<file path="src/rtl/quantum_preempt_ctrl_if.sv">
// Context-save / vector handshake between the quantum controller and the
// register file / program counter.
interface quantum_preempt_ctrl_if #(
    parameter int AW = 12
);
    logic          stored;     // context-save request
    logic          stored_ok;  // register file: context saved
    logic          interrupt;  // one-cycle vector-to-OS pulse
    logic [AW-1:0] saved_pc;   // resume address of the preempted stream

    modport master (
        output stored,
        output interrupt,
        output saved_pc,
        input  stored_ok
    );

    modport slave (
        input  stored,
        input  interrupt,
        input  saved_pc,
        output stored_ok
    );
endinterface

</file>
<file path="src/rtl/quantum_preempt_ctrl.sv">
// Time-slice preemption controller: counts retired user instructions against
// a programmable quantum, then runs the context-save handshake and pulses
// interrupt so the program counter vectors to the OS scheduler.
//
//   state    | meaning
//   ---------+-------------------------------------------------------------
//   S_IDLE   | no user slice running; q_remaining held at 0
//   S_COUNT  | user slice running; each counted retire decrements the slice
//   S_SAVE   | slice expired; raise stored next edge, arm ack timer
//   S_WAIT   | stored high, waiting for stored_ok or timer terminal count
//   S_SWITCH | one-cycle interrupt pulse, bump preemption count
module quantum_preempt_ctrl #(
    parameter int QW          = 8,
    parameter int DEF_QUANTUM = 20,
    parameter int AW          = 12,
    parameter int ACK_TMO     = 15
) (
    input  logic          i_clk,
    input  logic          i_reset,        // asynchronous, active-low
    input  logic          i_proc_mode,
    input  logic          i_retire,
    input  logic          i_hlt,
    input  logic          i_q_load,
    input  logic [QW-1:0] i_q_val,
    input  logic [AW-1:0] i_pc_in,
    quantum_preempt_ctrl_if.master bus,
    output logic [QW-1:0] o_q_remaining,
    output logic          o_ack_err,
    output logic [7:0]    o_preempt_cnt
);

    localparam int TW = (ACK_TMO < 2) ? 1 : $clog2(ACK_TMO);
    localparam logic [QW-1:0] DEF_Q    = QW'(DEF_QUANTUM);
    localparam logic [TW-1:0] TMO_LOAD = TW'(ACK_TMO - 1);

    typedef enum logic [2:0] {
        S_IDLE,
        S_COUNT,
        S_SAVE,
        S_WAIT,
        S_SWITCH
    } state_t;

    state_t        r_state;
    logic [QW-1:0] r_quantum;
    logic [QW-1:0] r_q_rem;
    logic [TW-1:0] r_tmo;
    logic          r_timed_out;
    logic          r_stored;
    logic          r_interrupt;
    logic [AW-1:0] r_saved_pc;
    logic          r_ack_err;
    logic [7:0]    r_cnt;

    logic          w_count_evt;

    assign w_count_evt = i_retire & ~i_hlt;

    // Quantum register; only sampled when a slice starts, so a write lands
    // on the next slice rather than the running one.
    always_ff @(posedge i_clk or negedge i_reset) begin
        if (!i_reset) begin
            r_quantum <= DEF_Q;
        end else if (i_q_load) begin
            r_quantum <= (i_q_val == '0) ? DEF_Q : i_q_val;
        end
    end

    // Slice FSM with registered handshake outputs and ack down-counter.
    always_ff @(posedge i_clk or negedge i_reset) begin
        if (!i_reset) begin
            r_state     <= S_IDLE;
            r_q_rem     <= '0;
            r_tmo       <= '0;
            r_timed_out <= 1'b0;
            r_stored    <= 1'b0;
            r_interrupt <= 1'b0;
            r_saved_pc  <= '0;
            r_ack_err   <= 1'b0;
            r_cnt       <= '0;
        end else begin
            r_interrupt <= 1'b0;
            case (r_state)
                S_IDLE: begin
                    if (i_proc_mode) begin
                        r_q_rem <= r_quantum;
                        r_state <= S_COUNT;
                    end else begin
                        r_q_rem <= '0;
                    end
                end
                S_COUNT: begin
                    // Leaving user mode beats a same-cycle expiry: no save.
                    if (!i_proc_mode) begin
                        r_q_rem <= '0;
                        r_state <= S_IDLE;
                    end else if (w_count_evt) begin
                        if (r_q_rem == QW'(1)) begin
                            r_q_rem    <= '0;
                            r_saved_pc <= i_pc_in + AW'(1);
                            r_state    <= S_SAVE;
                        end else begin
                            r_q_rem <= r_q_rem - QW'(1);
                        end
                    end
                end
                S_SAVE: begin
                    r_stored    <= 1'b1;
                    r_tmo       <= TMO_LOAD;
                    r_timed_out <= 1'b0;
                    r_state     <= S_WAIT;
                end
                S_WAIT: begin
                    // An ack on the terminal-count cycle still counts as an ack.
                    if (bus.stored_ok) begin
                        r_stored <= 1'b0;
                        r_state  <= S_SWITCH;
                    end else if (r_tmo == '0) begin
                        r_stored    <= 1'b0;
                        r_ack_err   <= 1'b1;
                        r_timed_out <= 1'b1;
                        r_state     <= S_SWITCH;
                    end else begin
                        r_tmo <= r_tmo - TW'(1);
                    end
                end
                S_SWITCH: begin
                    r_interrupt <= 1'b1;
                    if (!r_timed_out && (r_cnt != 8'hFF)) begin
                        r_cnt <= r_cnt + 8'd1;
                    end
                    r_state <= S_IDLE;
                end
                default: begin
                    r_state <= S_IDLE;
                end
            endcase
        end
    end

    assign bus.stored    = r_stored;
    assign bus.interrupt = r_interrupt;
    assign bus.saved_pc  = r_saved_pc;
    assign o_q_remaining = r_q_rem;
    assign o_ack_err     = r_ack_err;
    assign o_preempt_cnt = r_cnt;

endmodule

</file>
<file path="src/flat_wrapper.sv">
// flat-port wrapper written by rule: the top's interface ports become plain ports
module quantum_preempt_ctrl_flat 
#(
    parameter int QW          = 8,
    parameter int DEF_QUANTUM = 20,
    parameter int AW          = 12,
    parameter int ACK_TMO     = 15
)
  (i_clk, i_reset, i_proc_mode, i_retire, i_hlt, i_q_load, i_q_val, i_pc_in, o_q_remaining, o_ack_err, o_preempt_cnt, bus_stored, bus_interrupt, bus_saved_pc, bus_stored_ok);
  quantum_preempt_ctrl_if #(.AW(AW)) bus_i ();
  input  logic i_clk;
  input  logic i_reset;
  input  logic i_proc_mode;
  input  logic i_retire;
  input  logic i_hlt;
  input  logic i_q_load;
  input  logic [QW-1:0] i_q_val;
  input  logic [AW-1:0] i_pc_in;
  output logic [QW-1:0] o_q_remaining;
  output logic o_ack_err;
  output logic [7:0] o_preempt_cnt;
  output wire logic [$bits(bus_i.stored)-1:0] bus_stored;
  output wire logic [$bits(bus_i.interrupt)-1:0] bus_interrupt;
  output wire logic [$bits(bus_i.saved_pc)-1:0] bus_saved_pc;
  input wire logic [$bits(bus_i.stored_ok)-1:0] bus_stored_ok;
  assign bus_stored = bus_i.stored;
  assign bus_interrupt = bus_i.interrupt;
  assign bus_saved_pc = bus_i.saved_pc;
  assign bus_i.stored_ok = bus_stored_ok;
  quantum_preempt_ctrl #(.QW(QW), .DEF_QUANTUM(DEF_QUANTUM), .AW(AW), .ACK_TMO(ACK_TMO)) u_core (.i_clk(i_clk), .i_reset(i_reset), .i_proc_mode(i_proc_mode), .i_retire(i_retire), .i_hlt(i_hlt), .i_q_load(i_q_load), .i_q_val(i_q_val), .i_pc_in(i_pc_in), .bus(bus_i), .o_q_remaining(o_q_remaining), .o_ack_err(o_ack_err), .o_preempt_cnt(o_preempt_cnt));
endmodule
</file>
<file path="config.mk">
export PLATFORM = ihp-sg13g2
export DESIGN_NAME = quantum_preempt_ctrl_flat
export DESIGN_NICKNAME = d
export VERILOG_FILES = /design/src/rtl/quantum_preempt_ctrl_if.sv /design/src/rtl/quantum_preempt_ctrl.sv /design/src/flat_wrapper.sv
export SDC_FILE = /design/constraint.sdc
export NUM_CORES = 1
export LEC_CHECK = 0
export ABC_AREA = 1
export BUFFER_PORTS_ARGS = -buffer_cell sg13g2_buf_4
export CAP_MARGIN = 20
export CORE_ASPECT_RATIO = 0.9
export CORE_UTILIZATION = 54
export CTS_CLUSTER_DIAMETER = 150
export CTS_CLUSTER_SIZE = 5
export DETAILED_ROUTE_END_ITERATION = 6
export PLACE_DENSITY = 0.81
export SLEW_MARGIN = 15
export SYNTH_ARGS = -nofsm -noshare
export SYNTH_HDL_FRONTEND = slang
export SYNTH_SLANG_ARGS = --single-unit
</file>
<file path="constraint.sdc">
create_clock -name i_clk -period 1.3 [get_ports i_clk]
set_input_delay 0.26 -clock i_clk [delete_from_list [all_inputs] [get_ports i_clk]]
set_output_delay 0.26 -clock i_clk [all_outputs]
set_load 0.01 [all_outputs]
</file>
* Word-level counts from Yosys, hierarchy flattened
Index checks and enable logic that the tools add are counted.
** Word-level totals
- Register bits :: 47
- Bits of input ports :: 27
- Output and inout bits :: 31
- Logic and storage cells :: 68
** Cells by class
- $add $sub $neg :: 4
- Equal/unequal tests :: 13
- Mux-type cells :: 23
- Bitwise gates (word level) :: 3
- Reduce and logical (&&, ||, !) cells :: 15
** Operators by type and width (number)
- $mux 8 :: 5
- $mux 3 :: 6
- $pmux 8 s2 :: 1
- $add 12x1->12 const B :: 1
- $pmux 3 s4 :: 1
- $ne 3x2->1 const B :: 3
- $reduce_and 3->1 :: 3
- $add 8x1->8 const B :: 1
- $eq 8x1->1 const B :: 1
- $logic_not 8->1 :: 1
- $mux 4 :: 2
- $ne 8x8->1 const B :: 1
- $pmux 4 s2 :: 1
- $reduce_and 4->1 :: 2
- $sub 8x1->8 const B :: 1
- $eq 3x2->1 const B :: 2
- $ne 2x2->1 const B :: 3
- $reduce_and 2->1 :: 3
- $mux 1 :: 5
- $logic_not 4->1 :: 1
- $pmux 1 s2 :: 2
- $reduce_bool 2->1 :: 2
- $sub 4x1->4 const B :: 1
- $eq 3x1->1 const B :: 1
- other kinds (7) :: 8

* Longest topological paths before layout
Gate-level depths: netlist of run 1.
- Depth after elaboration :: 5
- Depth in mapped cells :: 11
- Gate-level depth less buffers :: 11

* Least setup slack after synthesis of run 1
Ideal clock, no wire load.
- Path type :: input port to flip-flop
- Start point :: in i_pc_in[1]
- End point :: reg u_core.r_saved_pc[11] (netlist: u_core.bus.saved_pc[11])
- Setup time :: 0.117 ns
- Arrival :: 1.080 ns
- Required time :: 1.183 ns
- Setup slack :: 0.103 ns
- Stages on the path :: 8
- Path buffers :: 0
- Cell sequence :: nand2_2 -> nor3_2 -> nand4_1 -> nor3_2 -> nand3_1 -> nand2b_2 -> nand3_1 -> nand2_1
** Between the ends
- Longest elaborated chain between the ends :: 1
** RTL lines
- start, declared :: RTL line flat_wrapper.sv:18 : input logic [AW-1:0] i_pc_in;
- $add 12x1->12 :: RTL line quantum_preempt_ctrl.sv:100 : r_saved_pc <= i_pc_in + AW'(1);
- end signal, assigned :: RTL line quantum_preempt_ctrl.sv:100
- end, declared :: RTL line quantum_preempt_ctrl.sv:51 : logic [AW-1:0] r_saved_pc;
Every way passes these cells.
A chain may end at the register's enable or synchronous reset.

* Worst setup path in the final report of run 1
- Start point :: reg u_core.r_q_rem[0] (netlist: u_core.o_q_remaining[0])
- End point :: reg u_core.r_q_rem[7] (netlist: u_core.o_q_remaining[7])
** Between the ends
- Longest elaborated chain between the ends :: 5
** RTL lines
- start, declared :: RTL line quantum_preempt_ctrl.sv:46 : logic [QW-1:0] r_q_rem;
- start signal, assigned :: RTL line quantum_preempt_ctrl.sv:86 : r_q_rem <= r_quantum;
- start signal, assigned :: RTL line quantum_preempt_ctrl.sv:103 : r_q_rem <= r_q_rem - QW'(1);
- $sub 8x1->8 or $eq 8x1->1 (tied branches) :: RTL line quantum_preempt_ctrl.sv:103, quantum_preempt_ctrl.sv:98
- $mux 8 * :: RTL line quantum_preempt_ctrl.sv:98 : if (r_q_rem == QW'(1)) begin
- $mux 8 * :: RTL line quantum_preempt_ctrl.sv:97 : end else if (w_count_evt) begin
- $mux 8 * :: RTL line quantum_preempt_ctrl.sv:94 : if (!i_proc_mode) begin
- $pmux 8 s2 * :: RTL line quantum_preempt_ctrl.sv:83 : case (r_state)
Every way passes the cells marked *; elsewhere a longest branch is shown, timed or not. The select of a mux whose other input is x is not followed.

==> impl_metrics.py, run 1 <==
metrics = {
    "job": {
        "max-cap-violations": 0,
    },
    "sta": {
        "number_of_setup_violations_in_the_final_report": 0,
        "fin_crit_sh_pct": 90.5,
        "timing.final.crit_period_ns": 1.18,
        "final-max-slew-violation-count": 0,
        "timing.setup.tns_ns": 0,
        "worst_pin_slew_ns": 0.215,
        "clock-skew-final_ns": 0.00704,
        "max_slew_margin_pct": 91.4,
        "final-hold-violation-count": 0,
        "max_clock_freq_ghz": 0.850,
        "drv_fanout": 0,
        "rsz0062_at_grt": "no",
    },
    "floorplanning": {
        "dieWidth_um": 127,
        "tap_cells": 0,
        "io_pins": 58,
        "std_cell_rows": 21,
        "design.core.area_mm2": 0.00732,
        "initial_core_util_pct": 56.7,
        "die_y_extent_um": 118,
        "area_enclosed_by_the_die_boundary_mm2": 0.0151,
    },
    "finish": {
        "cell_area_after_layout_mm2": 0.00529,
        "finish.cell_count_without_fillers": 345,
        "antenna_diode_count": 0,
        "area_growth_syn_to_layout_pct": 27.3,
        "finalNetCount": 373,
        "post_route_cells_drive_above_1_share_pct": 24.9,
        "finalCoreUtilization_pct": 72.2,
        "fillerInstances": 340,
    },
    "yosys": {
        "post_synth_net_total": 286,
        "synthDominantCellAreaShare_pct": 55.5,
        "synth-compound-area-share_pct": 12.5,
        "synth_flop_cell": "sg13g2_dfrbpq_1",
        "synth_simple_gate_area_share_pct": 21.4,
        "synth.area.top_cells": "sg13g2_dfrbpq_1, sg13g2_o21ai_1, sg13g2_nand2_1",
        "yosys.area.top_type": "sg13g2_dfrbpq_1",
        "ys_seq_elements": 47,
        "synth_seq_area_share_pct": 55.5,
        "ys_top_cells_by_count": "sg13g2_dfrbpq_1, sg13g2_nand2_1, sg13g2_o21ai_1",
        "synth.avg_cell_area_um2": 16.0,
        "synthMostInstantiatedCell": "sg13g2_dfrbpq_1",
        "syn-cell-area_mm2": 0.00415,
        "synth_comb_area_leader": "simple AND/OR/NAND/NOR gates",
        "synth-warning-count": 1,
        "yosys.area_share.xor_xnor_pct": 4.20,
        "synthDistinctLibCells": 27,
        "synth.mux.area_fraction_pct": 0.874,
        "postSynthCellCount": 259,
    },
    "routing": {
        "wirelength_um": 7320,
        "ant_nets": 0,
        "drc_errors": 0,
        "drt-vias-per-instance": 5.56,
        "post_drt_wl_per_cell_um": 21.2,
        "drtPass1Iterations": 4,
        "dr.first_iter.drc_count": 51,
        "vias": 1919,
    },
    "clock_tree": {
        "ctsLongestPathBuffers": 2,
        "cts.hold.buffers_added": 0,
        "cts.repair_timing.setup_buffer_count": 0,
        "clock_tree_from_tritoncts": "built",
        "clock_latency_ns": 0.23,
        "ctsResizeCount": 0,
        "cts_bufs_inserted": 9,
        "clock_sinks": 47,
        "ctsRootBufferMaster": "sg13g2_buf_4",
        "cts.htree.levels": 3,
        "clkTransAtPathRegs_ns": 0.05,
    },
    "placed_design": {
        "portBuffers": 57,
        "detailedPlacementHpwl_um": 5940,
        "final_estimated_routing_congestion_in_global_placement": 0.526,
        "placed_cells": 335,
        "postPlaceCellArea_mm2": 0.00511,
    },
    "grt": {
        "globalRoute.totalOverflow": 0,
        "grt_max_degree": 9,
        "grt.total_usage_pct": 6.94,
        "initial_antenna_violation_count": 0,
        "grt_pass1_wl_um": 11600,
        "first_global_vias": 2022,
    },
    "setup_path": {
        "crit_start": "u_core.o_q_remaining[0]",
        "critical_path_arrival_ns": 1.30,
        "worstReg2RegEnd": "u_core.o_q_remaining[7]",
        "reg2regPathDepth": 9,
        "critPathCaptureType": "register",
        "critical_path_class": "register to register",
        "worstReg2RegStart": "u_core.o_q_remaining[0]",
        "endpoint": "u_core.o_q_remaining[7]",
        "worst-r2r-setup-slack_ns": 0.12,
        "setup.worst_path.start_class": "register",
        "crit_path_max_fanout": 3,
        "worstPathRequired_ns": 1.42,
    },
    "pwr": {
        "power.share.combinational_pct": 28.0,
        "sequentialPowerShare_pct": 59.6,
        "worst_case_vdd_ir_drop_v": 0.00695,
        "net-switching-power_uw": 1140,
        "power_switching_share_pct": 25.5,
        "p_leak_uw": 0.163,
        "internal_power_uw": 3340,
        "clkPwrFrac_pct": 12.4,
        "p_per_area_mw_per_mm2": 849,
    },
    "min_path": {
        "hold_path_class": "primary input to register",
    },
    "status": {
        "run_status": "finished, final reports clean",
    },
}
critical path, stage by stage, from the launching register on:
cell and delay [ns]:
sg13g2_dfrbpq_1 0.19, sg13g2_nor2_1 0.10, sg13g2_nand2_1 0.12, sg13g2_nor2_2 0.10
sg13g2_nand2_1 0.09, sg13g2_nor2_2 0.10, sg13g2_nand2_1 0.11, sg13g2_xnor2_1 0.12
sg13g2_o21ai_1 0.09, sg13g2_o21ai_1 0.05
logic make-up after synthesis:
| kind of cell | count (synthesis) |
|---|---|
| and+or+nand+nor | 102 |
| AOI/OAI and AO/OA | 56 |
| DFF | 47 |
| buffers and inverters | 40 |
| xor gates and xnor gates | 12 |
| muxes | 2 |
cell usage in the layout, fill, tap and decap left out, drive strengths merged, types with 6 or more instances in the layout:
master	Yosys	final
o21ai	39	39
xnor2	9	9
dfrbpq	47	47
nor3	8	8
nand2b	7	7
nand2	43	43
nor2b	6	6
nor2	14	14
a21oi	14	14
inv	36	37
nand3	11	11
buf	4	89
how the worst min path moves through the flow:
stage / from / endpoint / depth (start not counted)
after floorplan: u_core.r_tmo[3] / u_core.r_tmo[3] / 2
after global routing: i_pc_in[0] / u_core.bus.saved_pc[0] / 2
after detailed placement: u_core.bus.saved_pc[1] / u_core.bus.saved_pc[1] / 2
final: i_q_val[7] / u_core.r_quantum[7] / 3
after CTS: i_q_val[7] / u_core.r_quantum[7] / 3
after global placement: u_core.o_preempt_cnt[4] / u_core.o_preempt_cnt[4] / 1
flip-flops by register name (all words and copies together) (netlist names):
register and flops:
u_core.bus.interrupt 1, u_core.r_tmo 4, u_core.o_preempt_cnt 8, u_core.r_timed_out 1, u_core.o_q_remaining 8, u_core.o_ack_err 1, u_core.bus.saved_pc 12, u_core.r_state 3
u_core.bus.stored 1, u_core.r_quantum 8
per-stage QoR:
step	total power (uW)	setup slack, ns	hold slack, ns
final	4490	0.123	0.194
after global placement	3910	0.0913	0.278
after floorplan	3320	0.103	0.269
after global routing	4730	0.000914	0.176
after detailed placement	3940	0.0220	0.285
after CTS	4490	0.0384	0.187
routing by layer:
layer | GRT usage (%) | share of wire (%) | routed length, um | vias up
Metal3 | 11.5 | 45 | 3310 | 41
Metal5 | 0 | 0 | 0 | -
Metal4 | 0.342 | 3.4 | 248 | 0
Metal2 | 16.5 | 51 | 3760 | 819
Metal1 | - | - | - | 1059
power by group through the flow:
stage	clock network (uW)	logic [uW]	registers [uW]
floorplan	0	611	2710
global placement	0	1220	2690
detailed placement	0	1250	2690
CTS	568	1250	2670
global route	619	1400	2710
finish	556	1260	2670
layout make-up:
class	count	area, um^2	share of cell area, %
inverter	36	198	3.74
multi-input combinational	172	1650	31.2
sequential	47	2300	43.6
clock inverter	1	5.44	0.103
timing repair buffer	80	998	18.9
clock buffer	9	131	2.47
Power figures use the tool's default switching activity.
==> run 2: changes to the inputs <==
--- a/config.mk
+++ b/config.mk
@@ -5,15 +5,14 @@
 export SDC_FILE = /design/constraint.sdc
 export NUM_CORES = 1
 export LEC_CHECK = 0
-export ABC_AREA = 1
 export BUFFER_PORTS_ARGS = -buffer_cell sg13g2_buf_4
 export CAP_MARGIN = 20
 export CORE_ASPECT_RATIO = 0.9
-export CORE_UTILIZATION = 54
+export CORE_UTILIZATION = 55
 export CTS_CLUSTER_DIAMETER = 150
 export CTS_CLUSTER_SIZE = 5
 export DETAILED_ROUTE_END_ITERATION = 6
-export PLACE_DENSITY = 0.81
+export PLACE_DENSITY = 0.82
 export SLEW_MARGIN = 15
 export SYNTH_ARGS = -nofsm -noshare
 export SYNTH_HDL_FRONTEND = slang
==> run 2 against run 1 <==
Against the previous run:
- maximum frequency decreased by 1.8%
- cell count decreased by 6.4%
- routed wire length increased by 7.5%
- synthesized area increased by 6.8%
- first-iteration DRC count increased by 9.8%
- sequential share of layout area decreased by 1.5 points
- sequential power decreased by 13%
- register-to-register slack got worse by 0.02 ns
- clock skew increased by 0.0030 ns
- worst hold slack got worse by 0.0086 ns
==> impl_metrics.py, run 2 <==
metrics = {
    "setup_path": {
        "cp_cell_sequence": "buf_1 > nand2_1 > o21ai_1 > o21ai_1 > o21ai_1",
        "critical_path_class": "register to register",
        "worstPathRequired_ns": 1.40,
        "critPathCaptureType": "register",
        "setup.worst_path.start_class": "register",
        "worstReg2RegEnd": "u_core.o_q_remaining[1]",
        "critical_path.most_common_cell": "sg13g2_o21ai_1",
        "worstReg2RegStart": "u_core.r_state[0]",
        "critical_path_arrival_ns": 1.30,
        "reg2regPathDepth": 5,
        "cp_max_delay_cell": "sg13g2_o21ai_1",
        "cpLargestDelayFamily": "compound AO/OA/AOI/OAI gates",
        "worst-r2r-setup-slack_ns": 0.10,
        "cp_slowest_stage_delay_ns": 0.28,
        "cp.buffers_inverters": 1,
        "crit_path_max_fanout": 7,
    },
    "yosys": {
        "syn-cell-area_mm2": 0.00443,
        "synth_flop_cell": "sg13g2_dfrbpq_1",
        "synth.avg_cell_area_um2": 18.2,
        "yosys.area.top_type": "sg13g2_dfrbpq_1",
        "synthMostInstantiatedCell": "sg13g2_dfrbpq_1",
        "synthDominantCellAreaShare_pct": 51.9,
        "post_synth_net_total": 270,
        "ys_seq_elements": 47,
        "postSynthCellCount": 243,
        "synth.area.top_cells": "sg13g2_dfrbpq_1, sg13g2_mux2_1, sg13g2_o21ai_1",
        "synth-warning-count": 1,
        "ys_top_cells_by_count": "sg13g2_dfrbpq_1, sg13g2_o21ai_1, sg13g2_mux2_1",
        "synthDistinctLibCells": 34,
        "synth_seq_area_share_pct": 51.9,
    },
    "sta": {
        "max_clock_freq_ghz": 0.834,
        "number_of_setup_violations_in_the_final_report": 0,
        "clock-skew-final_ns": 0.0100,
        "final-hold-violation-count": 0,
        "drv_fanout": 0,
        "rsz0062_at_grt": "no",
        "timing.final.crit_period_ns": 1.20,
        "fin_crit_sh_pct": 92.2,
        "timing.setup.tns_ns": 0,
        "worst_pin_slew_ns": 0.334,
        "max_slew_margin_pct": 86.7,
        "final-max-slew-violation-count": 0,
    },
    "routing": {
        "drtPass1Iterations": 4,
        "post_drt_wl_per_cell_um": 24.4,
        "metal2Wirelength_um": 3870,
        "wirelength_um": 7870,
        "metal3_length_um": 3810,
        "uppermost_routed_layer": "Metal4",
        "vias": 2016,
        "ant_nets": 0,
        "dr.first_iter.drc_count": 56,
        "drc_errors": 0,
        "metal4WireLength_um": 188,
        "drt-vias-per-instance": 6.24,
    },
    "status": {
        "run_status": "finished, final reports clean",
    },
    "placed_design": {
        "portBuffers": 57,
        "final_estimated_routing_congestion_in_global_placement": 0.505,
        "detailedPlacementHpwl_um": 6340,
    },
    "floorplanning": {
        "tap_cells": 0,
        "design.core.area_mm2": 0.00782,
        "area_enclosed_by_the_die_boundary_mm2": 0.0156,
        "std_cell_rows": 22,
        "initial_core_util_pct": 56.7,
        "io_pins": 58,
        "dieWidth_um": 130,
        "die_y_extent_um": 120,
    },
    "pwr": {
        "worst_case_vdd_ir_drop_v": 0.00767,
        "p_leak_uw": 0.187,
        "p_total_uw": 3550,
        "p_per_area_mw_per_mm2": 649,
    },
    "finish": {
        "post_route_cells_drive_above_1_share_pct": 23.5,
        "layout.cells.most_common": "sg13g2_buf_4",
        "fillerInstances": 358,
        "most-common-layout-cells": "sg13g2_buf_4, sg13g2_dfrbpq_1, sg13g2_o21ai_1",
        "antenna_diode_count": 0,
        "finalCoreUtilization_pct": 69.9,
        "largest_reg_flops": 12,
        "area_growth_syn_to_layout_pct": 23.3,
        "finalNetCount": 351,
    },
    "clock_tree": {
        "clock_sinks": 47,
        "clock_tree_from_tritoncts": "built",
        "cts_bufs_inserted": 9,
        "cts.htree.levels": 3,
        "ctsLongestPathBuffers": 2,
        "clkTransAtPathRegs_ns": 0.04,
        "cts.repair_timing.setup_buffer_count": 0,
        "clock_latency_ns": 0.24,
        "ctsResizeCount": 0,
        "ctsRootBufferMaster": "sg13g2_buf_4",
        "cts.hold.buffers_added": 0,
    },
    "grt": {
        "grt.total_usage_pct": 7.28,
        "grt_max_degree": 9,
        "first_global_vias": 2102,
        "globalRoute.totalOverflow": 0,
        "initial_antenna_violation_count": 0,
        "grt_pass1_wl_um": 12800,
    },
    "min_path": {
        "hold-path-cell-count": 2,
        "hold_path_class": "primary input to register",
        "hp-start": "i_q_val[2]",
        "hold_path_end": "u_core.r_quantum[2]",
    },
    "job": {
        "max-cap-violations": 0,
    },
}
==> run 2: cell count changes after synthesis, moves of 4 or more <==
cell	change
sg13g2_nand2_1	-26
sg13g2_a21o_1	+4
sg13g2_o21ai_1	-14
sg13g2_nor3_1	+4
sg13g2_nand4_1	+9
sg13g2_inv_1	-25
sg13g2_buf_1	+4
sg13g2_mux2_1	+18
sg13g2_nand3_1	-5
==> run 2: how the worst max path moves through the flow <==
stage                                  from                      end  slack, ns  cells after the start
floorplan           u_core.o_q_remaining[4]  u_core.bus.saved_pc[10]       0.24                      5
global placement                 i_pc_in[2]   u_core.bus.saved_pc[9]       0.11                      6
detailed placement               i_pc_in[3]   u_core.bus.saved_pc[9]       0.02                      6
CTS                 u_core.o_q_remaining[6]   u_core.bus.saved_pc[3]       0.11                      5
global route              u_core.r_state[0]  u_core.o_q_remaining[1]      0.003                      5
finish                    u_core.r_state[0]  u_core.o_q_remaining[1]       0.10                      5
==> run 2: kinds of logic (layout without fill, tap and decap cells) <==
group,count (synthesis),count (layout),synth area share [%]
flip-flops,47,47,51.9
multiplexers,20,20,8.19
buffers and inverters,20,100,3.85
AO/OA/AOI/OAI,48,48,10.6
AND/OR/NAND/NOR,93,93,20.5
XOR/XNOR,15,15,4.91
==> run 2: where the power goes <==
part | switching [uW] | internal [uW]
Sequential | 112 | 2220
Clock | 304 | 257
Combinational | 291 | 363
Total | 707 | 2840
==> run 2: final cells by class <==
type	instances	area [um^2]	share of cell area (%)
Clock inverter	1	5.44	0.0996
Multi-Input combinational cell	176	1960	35.8
Timing Repair Buffer	80	1010	18.6
Inverter	10	54.4	0.996
Sequential cell	47	2300	42.1
Clock buffer	9	131	2.39
==> run 2: per-layer routing <==
layer	vias up	GRT usage [%]
Metal2	897	17.5
Metal5	-	0
Metal1	1061	-
Metal4	0	0
Metal3	58	12.4
==> run 2: through the flow <==
stage,setup WS (ns),hold WS [ns],instance area (um^2),cells
5_1_grt,0.00274,0.171,5470,323
3_3_place_gp,0.108,0.278,5330,313
3_5_place_dp,0.0209,0.276,5330,313
2_1_floorplan,0.239,0.268,4430,243
6_report,0.101,0.185,5470,323
4_1_cts,0.111,0.178,5470,323
